[src/rtl/event_capture_arbiter_4ch_pkg.sv]
// Shared constants and helpers for the 4-channel event capture arbiter.
// Channel count, index width and the one-hot / population-count helpers live here.
package event_capture_arbiter_4ch_pkg;

    localparam int NUM_CH = 4;
    localparam int IDX_W  = 2;
    localparam int POP_W  = 3;

    function automatic logic [NUM_CH-1:0] onehot(input logic [IDX_W-1:0] idx);
        logic [NUM_CH-1:0] v;
        v      = '0;
        v[idx] = 1'b1;
        return v;
    endfunction

    function automatic logic [POP_W-1:0] popcount(input logic [NUM_CH-1:0] v);
        logic [POP_W-1:0] n;
        n = '0;
        for (int i = 0; i < NUM_CH; i++) begin
            n = n + POP_W'(v[i]);
        end
        return n;
    endfunction

endpackage

[src/rtl/event_capture_arbiter_4ch_enc.sv]
// Combinational lowest-index-first priority encoder over the pending vector.
module priority_encoder_4bit
    import event_capture_arbiter_4ch_pkg::*;
(
    input  logic [NUM_CH-1:0] pending_i,
    output logic [IDX_W-1:0]  enc_idx_o,
    output logic              enc_valid_o
);

    // Scan from the top down so the lowest set bit is the last one written.
    always_comb begin
        enc_valid_o = |pending_i;
        enc_idx_o   = '0;
        for (int i = NUM_CH - 1; i >= 0; i--) begin
            if (pending_i[i]) begin
                enc_idx_o = IDX_W'(i);
            end
        end
    end

endmodule

[src/rtl/event_capture_arbiter_4ch.sv]
// Captures per-channel event pulses into sticky pending bits and hands out one granted
// channel index per valid/ready handshake, counting events lost to still-pending channels.
module event_capture_arbiter_4ch
    import event_capture_arbiter_4ch_pkg::*;
#(
    parameter int EDGE_DETECT = 0,
    parameter int DROP_CNT_W  = 8
)(
    input  logic                  clk,
    input  logic                  reset_n,
    input  logic [NUM_CH-1:0]     event_i,
    input  logic                  out_ready_i,
    output logic                  out_valid_o,
    output logic [IDX_W-1:0]      out_idx_o,
    output logic [NUM_CH-1:0]     hot_vector_o,
    output logic [NUM_CH-1:0]     drop_flag_o,
    output logic [DROP_CNT_W-1:0] drop_cnt_o,
    input  logic                  clear_drop_i,
    output logic                  busy_o
);

    localparam int                  SUM_W     = DROP_CNT_W + POP_W;
    localparam logic [SUM_W-1:0]    CNT_MAX   = SUM_W'({DROP_CNT_W{1'b1}});
    localparam logic [NUM_CH-1:0]   EDGE_MASK = (EDGE_DETECT != 0) ? {NUM_CH{1'b1}} : {NUM_CH{1'b0}};

    logic [NUM_CH-1:0]     r_event_d;
    logic [NUM_CH-1:0]     r_pending;
    logic [NUM_CH-1:0]     r_drop_flag;
    logic                  r_out_valid;
    logic [IDX_W-1:0]      r_out_idx;
    logic [DROP_CNT_W-1:0] r_drop_cnt;

    logic [NUM_CH-1:0]     w_ev;
    logic                  w_load;
    logic [IDX_W-1:0]      w_enc_idx;
    logic                  w_enc_valid;
    logic [NUM_CH-1:0]     w_grant_mask;
    logic [NUM_CH-1:0]     w_drop;
    logic [POP_W-1:0]      w_drop_pop;
    logic [SUM_W-1:0]      w_cnt_sum;
    logic [DROP_CNT_W-1:0] w_cnt_next;

    priority_encoder_4bit u_enc (
        .pending_i   (r_pending),
        .enc_idx_o   (w_enc_idx),
        .enc_valid_o (w_enc_valid)
    );

    // In level mode the mask is zero, so every high cycle counts as an event.
    assign w_ev         = event_i & ~(r_event_d & EDGE_MASK);
    assign w_load       = ~r_out_valid | out_ready_i;
    assign w_grant_mask = (w_load & w_enc_valid) ? onehot(w_enc_idx) : '0;

    // A channel that was just moved into the output register is free to capture again.
    assign w_drop       = w_ev & r_pending & ~w_grant_mask;
    assign w_drop_pop   = popcount(w_drop);
    assign w_cnt_sum    = SUM_W'(r_drop_cnt) + SUM_W'(w_drop_pop);
    assign w_cnt_next   = (w_cnt_sum > CNT_MAX) ? {DROP_CNT_W{1'b1}} : w_cnt_sum[DROP_CNT_W-1:0];

    always_ff @(posedge clk or negedge reset_n) begin
        if (!reset_n) begin
            r_event_d <= '0;
            r_pending <= '0;
        end else begin
            r_event_d <= event_i;
            r_pending <= (r_pending & ~w_grant_mask) | w_ev;
        end
    end

    always_ff @(posedge clk or negedge reset_n) begin
        if (!reset_n) begin
            r_out_valid <= 1'b0;
            r_out_idx   <= '0;
        end else if (w_load) begin
            r_out_valid <= w_enc_valid;
            if (w_enc_valid) begin
                r_out_idx <= w_enc_idx;
            end
        end
    end

    // Clear wins over any drop arriving in the same cycle.
    always_ff @(posedge clk or negedge reset_n) begin
        if (!reset_n) begin
            r_drop_flag <= '0;
            r_drop_cnt  <= '0;
        end else if (clear_drop_i) begin
            r_drop_flag <= '0;
            r_drop_cnt  <= '0;
        end else begin
            r_drop_flag <= r_drop_flag | w_drop;
            r_drop_cnt  <= w_cnt_next;
        end
    end

    assign out_valid_o  = r_out_valid;
    assign out_idx_o    = r_out_idx;
    assign hot_vector_o = r_pending;
    assign drop_flag_o  = r_drop_flag;
    assign drop_cnt_o   = r_drop_cnt;
    assign busy_o       = (|r_pending) | r_out_valid;

endmodule

[config.mk]
export PLATFORM = asap7
export DESIGN_NAME = event_capture_arbiter_4ch
export DESIGN_NICKNAME = d
export VERILOG_FILES = /design/src/rtl/event_capture_arbiter_4ch_pkg.sv /design/src/rtl/event_capture_arbiter_4ch_enc.sv /design/src/rtl/event_capture_arbiter_4ch.sv
export SDC_FILE = /design/constraint.sdc
export NUM_CORES = 1
export LEC_CHECK = 0
export BUFFER_PORTS_ARGS = -buffer_cell BUFx4_ASAP7_75t_R
export CAP_MARGIN = 5
export CORE_MARGIN = 2
export CORE_UTILIZATION = 55
export CORNER = TC
export CTS_CLUSTER_DIAMETER = 5
export DETAILED_ROUTE_END_ITERATION = 6
export GPL_ROUTABILITY_DRIVEN = 0
export PLACE_DENSITY = 0.89
export SETUP_SLACK_MARGIN = 20.0
export SYNTH_ARGS = -nofsm -noshare
export SYNTH_HDL_FRONTEND = slang
export SYNTH_SLANG_ARGS = --single-unit
export TNS_END_PERCENT = 50
[constraint.sdc]
# times in ps, capacitances in fF
create_clock -name clk -period 1035 [get_ports clk]
set_input_delay 207 -clock clk [delete_from_list [all_inputs] [get_ports clk]]
set_output_delay 207 -clock clk [all_outputs]
set_load 1 [all_outputs]
Word-level counts from Yosys, hierarchy flattened
Cells that the tools add are included.
{"block": "classes", "bitwise_logic": 10, "mux": 10, "order_cmp": 3, "n_reduce_logical": 3, "addsub": 4}
{"op": "8-bit two-way mux", "count": 2}
{"op": "4-bit bitwise AND", "count": 3}
{"op": "8-bit by 3-bit adder with 9-bit output", "count": 1}
{"op": "9-bit by 8-bit > comparator with 1-bit output (second input constant)", "count": 1}
{"op": "2-bit two-way mux", "count": 4}
{"op": "4-bit two-way mux", "count": 2}
{"op": "4-bit OR", "count": 2}
{"op": "4-bit inverter", "count": 1}
{"op": "4-bit OR reduction", "count": 1}
{"op": "2-bit by 1-bit adder with 3-bit output", "count": 1}
{"op": "3-bit by 1-bit adder with 3-bit output", "count": 1}
{"op": "2-bit by 3-bit less-than comparator with 1-bit output (second input constant)", "count": 1}
{"op": "1-bit by 1-bit adder with 2-bit output", "count": 1}
{"op": "1-bit demux with 2-bit select", "count": 1}
{"op": "2-bit by 1-bit greater-or-equal comparator with 1-bit output (second input constant)", "count": 1}
{"op": "1-bit OR", "count": 2}
{"op": "2-bit AND reduction", "count": 1}
{"op": "1-bit bitwise AND", "count": 1}
{"op": "1-bit logical AND", "count": 1}
{"op": "1-bit two-way mux", "count": 1}
{"op": "1-bit inverter", "count": 1}
{"block": "word_totals", "output_inout_bits": 20, "regBits": 19, "input_bits": 8, "wordCells": 35}

Depth between registers and ports, before layout
Gate-level depths: netlist (run 1).
{"block": "logic_depth", "ltp_word": 18, "mapped_depth": 11}

Hierarchy
From an unflattened synthesis (run 1), not the netlist that was laid out.
{"block": "unflattened", "cells_unflattened": 111, "area_unflattened_um2": 15.280}
{"mod": "event_capture_arbiter_4ch", "area_each_um2": 14.726, "cells_each": 105, "n_inst": 1}
{"mod": "priority_encoder_4bit", "area_each_um2": 0.554, "cells_each": 6, "n_inst": 1}

Least setup slack after synthesis (run 1)
Ideal clock, no wire load.
{"block": "synth_timing", "path_kind": "input to register", "startpoint": "input out_ready_i", "endpoint": "register r_drop_cnt[6] (netlist: drop_cnt_o[6])", "arrival_time_ps": 524.6, "setup_slack_ps": 483.3, "path_stages": 11, "n_path_buf": 0, "cell_sequence": "OA211x2 -> NOR2x1 -> AND2x2 -> FAx1 -> FAx1 -> INVx4 -> FAx1 -> INVx1 -> OR5x1 -> XNOR2x2 -> AOI21x1"}
{"block": "synth_between", "elab_chain_len": 12}
{"element": "start, declared", "line_no": "event_capture_arbiter_4ch.sv:12", "rtl": "input logic out_ready_i,"}
{"element": "1-bit OR (*)", "line_no": "event_capture_arbiter_4ch.sv:51", "rtl": "assign w_load = ~r_out_valid | out_ready_i;"}
{"element": "1-bit bitwise AND (*)", "line_no": "event_capture_arbiter_4ch.sv:52", "rtl": "assign w_grant_mask = (w_load & w_enc_valid) ? onehot(w_enc_idx) : '0;"}
{"element": "4-bit two-way mux (*)", "line_no": "event_capture_arbiter_4ch.sv:52"}
{"element": "4-bit inverter (*)", "line_no": "event_capture_arbiter_4ch.sv:55", "rtl": "assign w_drop = w_ev & r_pending & ~w_grant_mask;"}
{"element": "4-bit bitwise AND (*)", "line_no": "event_capture_arbiter_4ch.sv:55"}
{"element": "1-bit by 1-bit adder with 2-bit output", "line_no": "event_capture_arbiter_4ch_pkg.sv:20", "rtl": "n = n + POP_W'(v[i]);"}
{"element": "2-bit by 1-bit adder with 3-bit output", "line_no": "event_capture_arbiter_4ch_pkg.sv:20"}
{"element": "3-bit by 1-bit adder with 3-bit output (*)", "line_no": "event_capture_arbiter_4ch_pkg.sv:20"}
{"element": "8-bit by 3-bit adder with 9-bit output (*)", "line_no": "event_capture_arbiter_4ch.sv:57", "rtl": "assign w_cnt_sum = SUM_W'(r_drop_cnt) + SUM_W'(w_drop_pop);"}
{"element": "9-bit by 8-bit > comparator with 1-bit output", "line_no": "event_capture_arbiter_4ch.sv:58", "rtl": "assign w_cnt_next = (w_cnt_sum > CNT_MAX) ? {DROP_CNT_W{1'b1}} : w_cnt_sum[DROP_CNT_W-1:0];"}
{"element": "8-bit two-way mux (*)", "line_no": "event_capture_arbiter_4ch.sv:58"}
{"element": "8-bit two-way mux (*)", "line_no": "event_capture_arbiter_4ch.sv:87", "rtl": "end else if (clear_drop_i) begin"}
{"element": "end signal, assigned", "line_no": "event_capture_arbiter_4ch.sv:92", "rtl": "r_drop_cnt <= w_cnt_next;"}
{"element": "end, declared", "line_no": "event_capture_arbiter_4ch.sv:31", "rtl": "logic [DROP_CNT_W-1:0] r_drop_cnt;"}
Every way passes the cells marked *; elsewhere a longest branch is shown, timed or not.
A chain may end at the register's enable or synchronous reset.

Worst setup path after layout (run 1)
Same ends and word-level chain as after synthesis.

==> flow_summary_export.csv, run 1 <==
group,metric,value,unit
worst_setup_path,ff2ff_setup_slack,584,ps
job,cap_violations,0,
placed_design,buffer_ports.inserted,27,
timing,finalHoldViolCount,0,
placed_design,placed_cells_incl_taps,180,
clock_network,clk-insertion-delay-late,45,ps
routing,detailroute.via_count,1052,
placed_design,hpwlAfterDp,229,µm
hold_path,hold_class,"reg2reg",
power,power_leakage,14.0,nW
routing,m4_wire_length,33,µm
yosys,postSynthAreaPerCell,0.144,µm²
timing,timing_worst_slew_pin_value,77.4,ps
global_routing,globalRoute.busiestLayer,"M2",
worst_setup_path,crit_path_start,"out_ready_i",
floorplanning,floorplan_die_width,9.14,µm
power,switching_power,0.0000191,W
routing,drt_pre_antenna_iters,3,
power,fraction_of_power_spent_switching_nets,37.0,%
power,max-vdd-ir-drop,1.14,mV
yosys,synth_largest_type_area_fraction,49.5,%
global_routing,globalRouteOverflowTotal,0,
timing,fmax,1.85,GHz
cells_and_area,diodes,0,
floorplanning,ioPinCount,28,
clock_network,clock_tree_from_tritoncts,"done",
timing,relSlewSlack,75.8,%
power,combinational_fraction_of_design_power,37.3,%
worst_setup_path,crit_required,1063,ps
routing,m2_length,92,µm
routing,drt_drc_violations_left,0,
clock_network,clock_tree.root_cell,"BUFx2_ASAP7_75t_R",
power,intPower,0.0000326,W
global_routing,gr-usage-m3,7.78,%
yosys,async_reset_ff_share,100,%
run_status,run_status,"complete, no violations",
floorplanning,coreArea,24.7,µm²
yosys,yosysWarningCount,1,
routing,wl_m3,130,µm
power,report.power.total,0.0000517,W
cells_and_area,nNetsFinal,160,
power,powerDensity,2680,nW/µm²
cells_and_area,syn2layout_area_growth,32.5,%
clock_network,cts-buffers-inserted,3,
routing,wl,273,µm
clock_network,max-clock-path-buffers,2,
yosys,ys_seq_elements,19,
worst_setup_path,crit-reg2reg-launch,"hot_vector_o[1]",
yosys,yosys_most_used_dff,"DFFASRHQNx1_ASAP7_75t_R",
global_routing,grt_max_degree,20,
clock_network,clock-sinks,19,
hold_path,whs_path_depth,1,
worst_setup_path,timing.rr.end,"drop_cnt_o[6]",
yosys,synth_area_leaders,"DFFASRHQNx1_ASAP7_75t_R (49%), INVx1_ASAP7_75t_R (7.5%), AOI21x1_ASAP7_75t_R (6.4%), FAx1_ASAP7_75t_R (4.2%), OA21x2_ASAP7_75t_R (3.5%)",
worst_setup_path,worst_setup_path_end_kind,"register",
timing,final.period_utilization,52.2,%
power,clock_power_share,20.1,%
clock_network,cts_resized,0,
worst_setup_path,timing.critical_path.from_type,"input pin",
yosys,synthCells,101,
worst_setup_path,timing_worst_setup_path_type,"in2reg",
worst_setup_path,setup.worst_path.end,"drop_cnt_o[6]",
yosys,post_synth_instance_area,14.6,µm²
floorplanning,initial_core_util,59.0,%
clock_network,cts_hold_repair_buffers,0,
clock_network,cts_setup_buffers,0,
yosys,synth_commonest_cells,"INVx1_ASAP7_75t_R (25), DFFASRHQNx1_ASAP7_75t_R (19), AOI21x1_ASAP7_75t_R (8), NOR2x1_ASAP7_75t_R (5), OA21x2_ASAP7_75t_R (5)",
cells_and_area,final_layout_size_suffix_gt1_share,33.8,%
timing,finalWorstPathRequiredPeriod,541,ps
timing,fin_worst_skew,3.22,ps
yosys,synth.most_common_cell,"INVx1_ASAP7_75t_R",
yosys,synth_sequential_area_ratio,49.5,%
worst_setup_path,cp_max_fo,3,
global_routing,vias_in_the_first_global_route,1031,
routing,antenna_left,0,
clock_network,path_clk_slew,31,ps
routing,route.detailed.vias_per_inst,5.72,
yosys,synth_cell_types,28,
power,seq_power_share,42.6,%
routing,detail_route.wl_per_cell,1.48,µm
global_routing,grtUsagem4,2.08,%
timing,drv_slew,0,
worst_setup_path,reg2reg_depth,11,
worst_setup_path,critical_path_arrival,569,ps
floorplanning,die_footprint,83.6,µm²
timing,grt_setup_unrepaired,"false",
cells_and_area,post_layout_nonfiller_instances,184,
timing,finalSetupViolCount,0,
global_routing,global_route.usage.m2,8.27,%
global_routing,grt_first_pass_wirelength,457,µm
yosys,post-synth-top-area-cell,"DFFASRHQNx1_ASAP7_75t_R",
clock_network,cts-htree-levels,1,
floorplanning,cell_row_count,18,
global_routing,grtUsageTotal,4.12,%
routing,drtIter0Drc,26,
timing,totalNegativeSetupSlack,0,ps
floorplanning,fp.dieH,9.14,µm
flip-flops by register name (all words and copies together), names as in the netlist:
signal / cells
out_valid_o: 1
drop_flag_o: 4
out_idx_o: 2
drop_cnt_o: 8
hot_vector_o: 4
worst min-delay path by stage:
stage | endpoint | start | slack [ps]
finish | drop_flag_o[1] | drop_flag_o[1] | 58
global route | drop_flag_o[1] | drop_flag_o[1] | 59
CTS | drop_flag_o[1] | drop_flag_o[1] | 58
detailed placement | drop_flag_o[3] | drop_flag_o[3] | 58
global placement | drop_flag_o[1] | drop_flag_o[1] | 58
floorplan | drop_flag_o[1] | drop_flag_o[1] | 57
kinds of logic after synthesis:
logic type / Yosys count / synth area share [%]
buffers and inverters: 28 / 9.22
other: 1 / 0.301
xor gates and xnor gates: 2 / 2.20
DFF: 19 / 49.5
AOI/OAI and AO/OA: 23 / 18.3
adders and majority gates: 4 / 5.11
and+or+nand+nor: 24 / 15.3
metrics by stage:
| step | util (%) | setup slack (ps) | cell area [µm²] | hold slack (ps) |
|---|---|---|---|---|
| floorplan | - | 483 | 15.3 | 56.5 |
| global placement | 77.0 | 448 | 19.0 | 58.3 |
| detailed placement | 77.0 | 440 | 19.0 | 58.3 |
| CTS | 78.1 | 492 | 19.3 | 57.6 |
| global route | 78.1 | 483 | 19.3 | 58.8 |
| finish | 78.1 | 494 | 19.3 | 57.5 |
power groups by stage:
| stage | combinational [W] | sequential (W) | clock, W |
|---|---|---|---|
| final | 0.0000193 | 0.0000220 | 0.0000104 |
| after global routing | 0.0000206 | 0.0000223 | 0.0000112 |
| after CTS | 0.0000196 | 0.0000220 | 0.0000104 |
| after detailed placement | 0.0000195 | 0.0000226 | 0 |
| after global placement | 0.0000193 | 0.0000225 | 0 |
| after floorplan | 0.0000150 | 0.0000211 | 0 |
cells in the final DEF, fill, tap and decap left out, drive strengths merged:
| cell | count |
|---|---|
| BUF | 31 |
| OR2 | 4 |
| XNOR2 | 1 |
| FA | 3 |
| AOI22 | 1 |
| AOI21 | 8 |
| AO21 | 4 |
| OA221 | 1 |
| OA22 | 1 |
| DFFASRHQN | 19 |
| OA21 | 5 |
| OR5 | 1 |
| OA211 | 2 |
| AND2 | 1 |
| OR4 | 4 |
| MAJ | 1 |
| OR3 | 3 |
| INV | 26 |
| OAI21 | 1 |
| AND5 | 1 |
| NAND2 | 2 |
| TIEHI | 19 |
| AND3 | 3 |
| XOR2 | 1 |
| NOR2 | 5 |
worst max-delay path: stages:
cell	delay, ps
BUFx4_ASAP7_75t_R	24
OA211x2_ASAP7_75t_R	37
NOR2x1_ASAP7_75t_R	15
AND2x2_ASAP7_75t_R	27
FAx1_ASAP7_75t_R	65
FAx1_ASAP7_75t_R	53
INVx4_ASAP7_75t_R	15
FAx1_ASAP7_75t_R	30
INVx1_ASAP7_75t_R	14
OR5x1_ASAP7_75t_R	40
XNOR2x2_ASAP7_75t_R	29
AOI21x1_ASAP7_75t_R	11
metal layers:
layer	up-vias	part of all wire, %
M7	-	0
M6	0	0
M5	0	6.6
M4	22	12
M3	81	48
M2	557	34
M1	392	-
final cells by class:
| type | count | area, µm² |
|---|---|---|
| clock buffer | 4 | 0.292 |
| fill | 103 | 5.39 |
| inverter | 26 | 1.18 |
| multi-input combinational | 53 | 5.96 |
| sequential | 19 | 7.20 |
| tap | 36 | 1.05 |
| tie | 19 | 0.831 |
| timing repair buffer | 27 | 2.76 |
Power figures use the tool's default switching activity.
==> run 2, diff against run 1 <==
--- a/config.mk
+++ b/config.mk
@@ -8,12 +8,12 @@
 export BUFFER_PORTS_ARGS = -buffer_cell BUFx4_ASAP7_75t_R
 export CAP_MARGIN = 5
 export CORE_MARGIN = 2
-export CORE_UTILIZATION = 55
+export CORE_UTILIZATION = 48
 export CORNER = TC
 export CTS_CLUSTER_DIAMETER = 5
 export DETAILED_ROUTE_END_ITERATION = 6
 export GPL_ROUTABILITY_DRIVEN = 0
-export PLACE_DENSITY = 0.89
+export PLACE_DENSITY = 0.84
 export SETUP_SLACK_MARGIN = 20.0
 export SYNTH_ARGS = -nofsm -noshare
 export SYNTH_HDL_FRONTEND = slang
==> constraint.sdc (replaced) <==
# times in ps, capacitances in fF
create_clock -name clk -period 445 [get_ports clk]
set_input_delay 89 -clock clk [delete_from_list [all_inputs] [get_ports clk]]
set_output_delay 89 -clock clk [all_outputs]
set_load 1 [all_outputs]
==> run 2 against run 1 <==
Cell area increased by 3.5%. Total power increased by 140%. Non-clock buffer count increased by 7.
==> flow_summary_export.csv, run 2 (synthesis results as in run 1) <==
group,metric,value,unit
run_status,run_status,"complete, no violations",
clock_network,cts_hold_repair_buffers,0,
routing,drt_pre_antenna_iters,2,
clock_network,cts_setup_buffers,0,
clock_network,cts-htree-levels,1,
worst_setup_path,worst_setup_path_end_kind,"register",
clock_network,max-clock-path-buffers,2,
worst_setup_path,crit_slowest_cell,"DFFASRHQNx1_ASAP7_75t_R",
routing,m4_wire_length,30,µm
floorplanning,fp.dieH,9.51,µm
routing,wl,303,µm
floorplanning,initial_core_util,52.5,%
placed_design,placed_cells_incl_taps,189,
timing,drv_slew,0,
hold_path,hold_class,"in2async",
cells_and_area,mostFrequentLayoutCell,"BUFx4_ASAP7_75t_R",
timing,fin_worst_skew,3.87,ps
placed_design,buffer_ports.inserted,27,
routing,route.detailed.vias_per_inst,5.57,
floorplanning,ioPinCount,28,
routing,m2_length,105,µm
routing,wl_m3,154,µm
clock_network,cts-buffers-inserted,3,
power,max-vdd-ir-drop,2.98,mV
cells_and_area,post_layout_nonfiller_instances,193,
timing,final.period_utilization,95.1,%
clock_network,path_clk_slew,33,ps
cells_and_area,fin_area,19.9,µm²
worst_setup_path,crit_required,473,ps
cells_and_area,most-common-layout-cells,"BUFx4_ASAP7_75t_R (27), INVx1_ASAP7_75t_R (25), DFFASRHQNx1_ASAP7_75t_R (19), TIEHIx1_ASAP7_75t_R (19), AOI21x1_ASAP7_75t_R (8)",
cells_and_area,syn2layout_area_growth,37.1,%
global_routing,grt_max_degree,20,
cells_and_area,final_layout_size_suffix_gt1_share,36.8,%
power,powerDensity,6240,nW/µm²
power,report.power.total,0.000124,W
floorplanning,die_footprint,90.3,µm²
placed_design,hpwlAfterDp,248,µm
worst_setup_path,critical_path_arrival,451,ps
timing,finalWorstPathRequiredPeriod,423,ps
cells_and_area,largest_register_ffs,8,
routing,drtIter0Drc,34,
global_routing,grtUsageTotal,4.25,%
worst_setup_path,path_common_cell,"FAx1_ASAP7_75t_R",
cells_and_area,diodes,0,
clock_network,clk-insertion-delay-late,46,ps
routing,antenna_left,0,
global_routing,vias_in_the_first_global_route,1020,
worst_setup_path,reg2reg_depth,11,
timing,timing_worst_slew_pin_value,75.9,ps
timing,fmax,2.36,GHz
timing,relSlewSlack,76.3,%
worst_setup_path,timing_worst_setup_path_type,"reg2reg",
timing,finalSetupViolCount,0,
routing,detail_route.wl_per_cell,1.57,µm
floorplanning,cell_row_count,19,
timing,finalHoldViolCount,0,
job,cap_violations,0,
cells_and_area,n_fill_cell,141,
floorplanning,floorplan_die_width,9.51,µm
power,power_leakage,15.0,nW
worst_setup_path,crit_path_max_incr_delay,75,ps
worst_setup_path,timing.critical_path.from_type,"register",
global_routing,globalRouteOverflowTotal,0,
worst_setup_path,cp_max_fo,4,
floorplanning,coreArea,27.7,µm²
clock_network,clock-sinks,19,
placed_design,post_dp_cell_area,19.7,µm²
timing,grt_setup_unrepaired,"true",
routing,detailroute.via_count,1075,
worst_setup_path,critical_path.cell_chain,"OA211x2 > NOR2x1 > AND2x2 > FAx1 > FAx1 > INVx4 > FAx1 > INVx1 > OR5x1 > XNOR2x2 > AOI21x1",
clock_network,cts_resized,0,
global_routing,grt_first_pass_wirelength,495,µm
clock_network,clock_tree_from_tritoncts,"done",
cells_and_area,final_core_density,72.0,%
clock_network,clock_tree.root_cell,"BUFx2_ASAP7_75t_R",
cells_and_area,nNetsFinal,167,
routing,drt_drc_violations_left,0,
## run 2: cell count changes in the layout (fill, tap and decap cells not counted)
cell and change:
BUFx3_ASAP7_75t_R +7
## run 2: cell type report
class,instances,area [µm²],share of cell area [%]
well taps,38,1.11,5.56
clock buffers,4,0.292,1.46
repair buffers,34,3.37,16.9
tie cells,19,0.831,4.17
multi-input cells,53,5.96,29.9
inverters,26,1.18,5.92
flip-flops and latches,19,7.20,36.1
## run 2: critical path: cells and delay by family, from the launching register on
family                     cells  cell delay, ps
xor gates and xnor gates       1              28
adders and majority gates      3             130
DFF                            1              75
buffers and inverters          2              28
AOI/OAI and AO/OA              2              62
and+or+nand+nor                3              81
## run 2: through the flow
stage	hold slack (ps)	worst slack [ps]	TNS (ps)
after detailed placement	59.1	-17.4	-42.1
after floorplan	56.5	16.3	0
after global placement	58.4	-10.4	-18.5
after CTS	43.5	21.4	0
after global routing	41.3	7.17	0
final	42.4	21.6	0
## run 2: path summary, 6_finish.rpt
check | from | to | slack (ps)
min in group clk | drop_flag_o[3] | drop_flag_o[3] | 57
max in group asynchronous | reset_n | drop_flag_o[0] | 383
worst max-delay path | hot_vector_o[0] | drop_cnt_o[6] | 22
worst max register to register | hot_vector_o[0] | drop_cnt_o[6] | 22
worst min register to register | drop_flag_o[3] | drop_flag_o[3] | 57
worst min-delay path | reset_n | drop_cnt_o[4] | 42
## run 2: report_power, final
group | switching (W) | internal [W]
registers | 0.00000691 | 0.0000441
logic | 0.0000233 | 0.0000254
clock network | 0.0000155 | 0.00000919
total | 0.0000457 | 0.0000787
## run 2: what timing repair did
action,4_1_cts,5_1_grt
hold endpoints to repair,0,0
pin swaps,2,0
endpoints found under the setup margin,1,3
## run 2: metal layers
layer  GRT usage [%]  share of wire (%)
M2              8.91                 35
M3              8.64                 51
M4              1.77                9.9
M5              1.38                4.3
M6                 0                  0
M7                 0                  0
==> run 3, diff against run 2 <==
--- a/config.mk
+++ b/config.mk
@@ -8,12 +8,12 @@
 export BUFFER_PORTS_ARGS = -buffer_cell BUFx4_ASAP7_75t_R
 export CAP_MARGIN = 5
 export CORE_MARGIN = 2
-export CORE_UTILIZATION = 48
+export CORE_UTILIZATION = 40
 export CORNER = TC
 export CTS_CLUSTER_DIAMETER = 5
 export DETAILED_ROUTE_END_ITERATION = 6
 export GPL_ROUTABILITY_DRIVEN = 0
-export PLACE_DENSITY = 0.84
+export PLACE_DENSITY = 0.75
 export SETUP_SLACK_MARGIN = 20.0
 export SYNTH_ARGS = -nofsm -noshare
 export SYNTH_HDL_FRONTEND = slang
==> run 3 against run 2 <==
Sequential share of layout area is 0.85 points lower. Critical endpoint unchanged. Wire length is 0.99% lower. Highest routed layer unchanged. Combinational power is 3% higher. Critical path type unchanged. Hold slack worse by 3.7 ps. Largest power group unchanged. Setup slack better by 5.3 ps. Clock-buffer cell count stayed put. Global-route usage is 0.40 points lower.
==> flow_summary_export.csv, run 3 (synthesis results as in run 1) <==
group,metric,value,unit
routing,detail_route.wl_per_cell,1.51,µm
cells_and_area,syn2layout_area_growth,40.4,%
global_routing,grt_max_degree,20,
worst_setup_path,cp_max_fo,3,
worst_setup_path,worst_setup_path_end_kind,"register",
clock_network,cts-buffers-inserted,3,
worst_setup_path,crit_slowest_cell,"DFFASRHQNx1_ASAP7_75t_R",
floorplanning,floorplan_die_width,10.0,µm
cells_and_area,final_core_density,60.6,%
routing,antenna_left,0,
placed_design,placement.setup.worst_slack,-19.4,ps
timing,fin_worst_skew,4.67,ps
power,switching_power,0.0000469,W
power,combinational_fraction_of_design_power,37.6,%
timing,finalHoldViolCount,0,
power,fraction_of_power_spent_switching_nets,34.9,%
cells_and_area,mostFrequentLayoutCell,"BUFx4_ASAP7_75t_R",
floorplanning,coreArea,33.7,µm²
power,max-vdd-ir-drop,1.49,mV
timing,totalNegativeSetupSlack,0,ps
placed_design,buffer_ports.inserted,27,
worst_setup_path,critical_path_arrival,451,ps
global_routing,grtUsageTotal,3.86,%
routing,drt_pre_antenna_iters,2,
timing,fmax,2.39,GHz
worst_setup_path,path_common_cell,"FAx1_ASAP7_75t_R",
floorplanning,ioPinCount,28,
global_routing,vias_in_the_first_global_route,1030,
clock_network,path_clk_slew,35,ps
timing,timing_worst_slew_pin_value,74.1,ps
clock_network,clock-sinks,19,
floorplanning,fp.dieH,10.0,µm
clock_network,clk-insertion-delay-late,48,ps
cells_and_area,nNetsFinal,169,
timing,final.period_utilization,94.0,%
floorplanning,die_footprint,101,µm²
routing,route.detailed.vias_per_inst,5.44,
global_routing,grt_first_pass_wirelength,484,µm
clock_network,cts_hold_repair_buffers,0,
power,clock_power_share,24.5,%
timing,drv_slew,0,
worst_setup_path,crit_path_max_incr_delay,72,ps
routing,detailroute.via_count,1083,
clock_network,max-clock-path-buffers,2,
clock_network,clock_tree_from_tritoncts,"done",
global_routing,globalRouteOverflowTotal,0,
timing,grt_setup_unrepaired,"true",
clock_network,cts-htree-levels,1,
power,intPower,0.0000873,W
routing,wl,300,µm
timing,relSlewSlack,76.8,%
placed_design,hpwlAfterDp,250,µm
cells_and_area,diodes,0,
timing,finalWorstSetupSlack,26.9,ps
power,power_leakage,15.7,nW
cells_and_area,largest_register_ffs,8,
power,seq_power_share,37.9,%
hold_path,hold_class,"in2async",
routing,drt_drc_violations_left,0,
floorplanning,cell_row_count,21,
timing,finalSetupViolCount,0,
worst_setup_path,critical_path.cell_chain,"OA211x2 > NOR2x1 > AND2x2 > FAx1 > FAx1 > INVx4 > FAx1 > INVx1 > OR5x1 > XNOR2x2 > AOI21x1",
worst_setup_path,crit_required,478,ps
cells_and_area,final_layout_size_suffix_gt1_share,37.6,%
job,cap_violations,0,
clock_network,clock_tree.root_cell,"BUFx2_ASAP7_75t_R",
worst_setup_path,timing_worst_setup_path_type,"reg2reg",
power,powerDensity,6570,nW/µm²
timing,finalWorstPathRequiredPeriod,418,ps
worst_setup_path,timing.critical_path.from_type,"register",
routing,drtIter0Drc,14,
floorplanning,initial_core_util,43.2,%
cells_and_area,most-common-layout-cells,"BUFx4_ASAP7_75t_R (27), INVx1_ASAP7_75t_R (25), DFFASRHQNx1_ASAP7_75t_R (19), TIEHIx1_ASAP7_75t_R (19)",
run_status,run_status,"complete, no violations",
run 3: cell types whose count changed in the layout (fill, tap and decap cells not counted):
cell and change:
BUFx6f_ASAP7_75t_R +1, BUFx3_ASAP7_75t_R +1, BUFx10_ASAP7_75t_R +1, BUFx2_ASAP7_75t_R -1
run 3: final cells by class:
cell class                 count  area (µm²)
clock buffer                   4       0.423
fill                         186        13.3
inverter                      26        1.18
multi-input combinational     53        5.96
sequential                    19        7.20
tap                           42        1.22
tie                           19       0.831
timing repair buffer          36        3.60
run 3: worst max-delay path: cells and delay by family, from the launching register on:
family	cells	cell delay, ps
AOI/OAI and AO/OA	2	61
DFF	1	72
and+or+nand+nor	3	81
buffers and inverters	2	29
xor gates and xnor gates	1	28
adders and majority gates	3	131
run 3: final timing paths:
check,start,to,slack (ps),depth (start not counted)
hold / removal,reset_n,out_idx_o[1],39,1
setup reg to reg,hot_vector_o[0],drop_cnt_o[6],27,11
max in group asynchronous,reset_n,drop_cnt_o[1],385,1
min in group clk,drop_flag_o[3],drop_flag_o[3],58,1
hold reg to reg,drop_flag_o[3],drop_flag_o[3],58,1
setup / recovery,hot_vector_o[0],drop_cnt_o[6],27,11
run 3: metrics by stage:
| step | instances | hold WS [ps] | total power [W] | cell area [µm²] |
|---|---|---|---|---|
| floorplan | 119 | 56.5 | 0.0000839 | 15.3 |
| global placement | 194 | 58.3 | 0.000102 | 19.9 |
| detailed placement | 194 | 59.1 | 0.000103 | 19.9 |
| CTS | 199 | 38.8 | 0.000136 | 20.4 |
| global route | 199 | 34.5 | 0.000140 | 20.4 |
| finish | 199 | 38.7 | 0.000134 | 20.4 |
run 3: timing repair:
item / in CTS / in global routing
pin swaps: 2 / 0
resized for setup: 0 / 0
setup endpoints to repair: 1 / 1
setup buffers: 1 / 0
gates cloned: 0 / 0
run 3: power by group through the flow:
stage / Clock (W) / Sequential [W] / Combinational [W]
2_1_floorplan: 0 / 0.0000492 / 0.0000347
3_3_place_gp: 0 / 0.0000522 / 0.0000503
3_5_place_dp: 0 / 0.0000523 / 0.0000506
4_1_cts: 0.0000337 / 0.0000509 / 0.0000511
5_1_grt: 0.0000357 / 0.0000513 / 0.0000530
6_report: 0.0000329 / 0.0000509 / 0.0000504
run 3: routing by layer:
layer / wire length, µm / up-vias / track usage (%)
M1: - / 411 / -
M2: 98 / 586 / 6.96
M3: 148 / 60 / 7.64
M4: 28 / 26 / 1.82
M5: 25 / 0 / 2.58
M6: 0 / 0 / 0
M7: 0 / - / 0
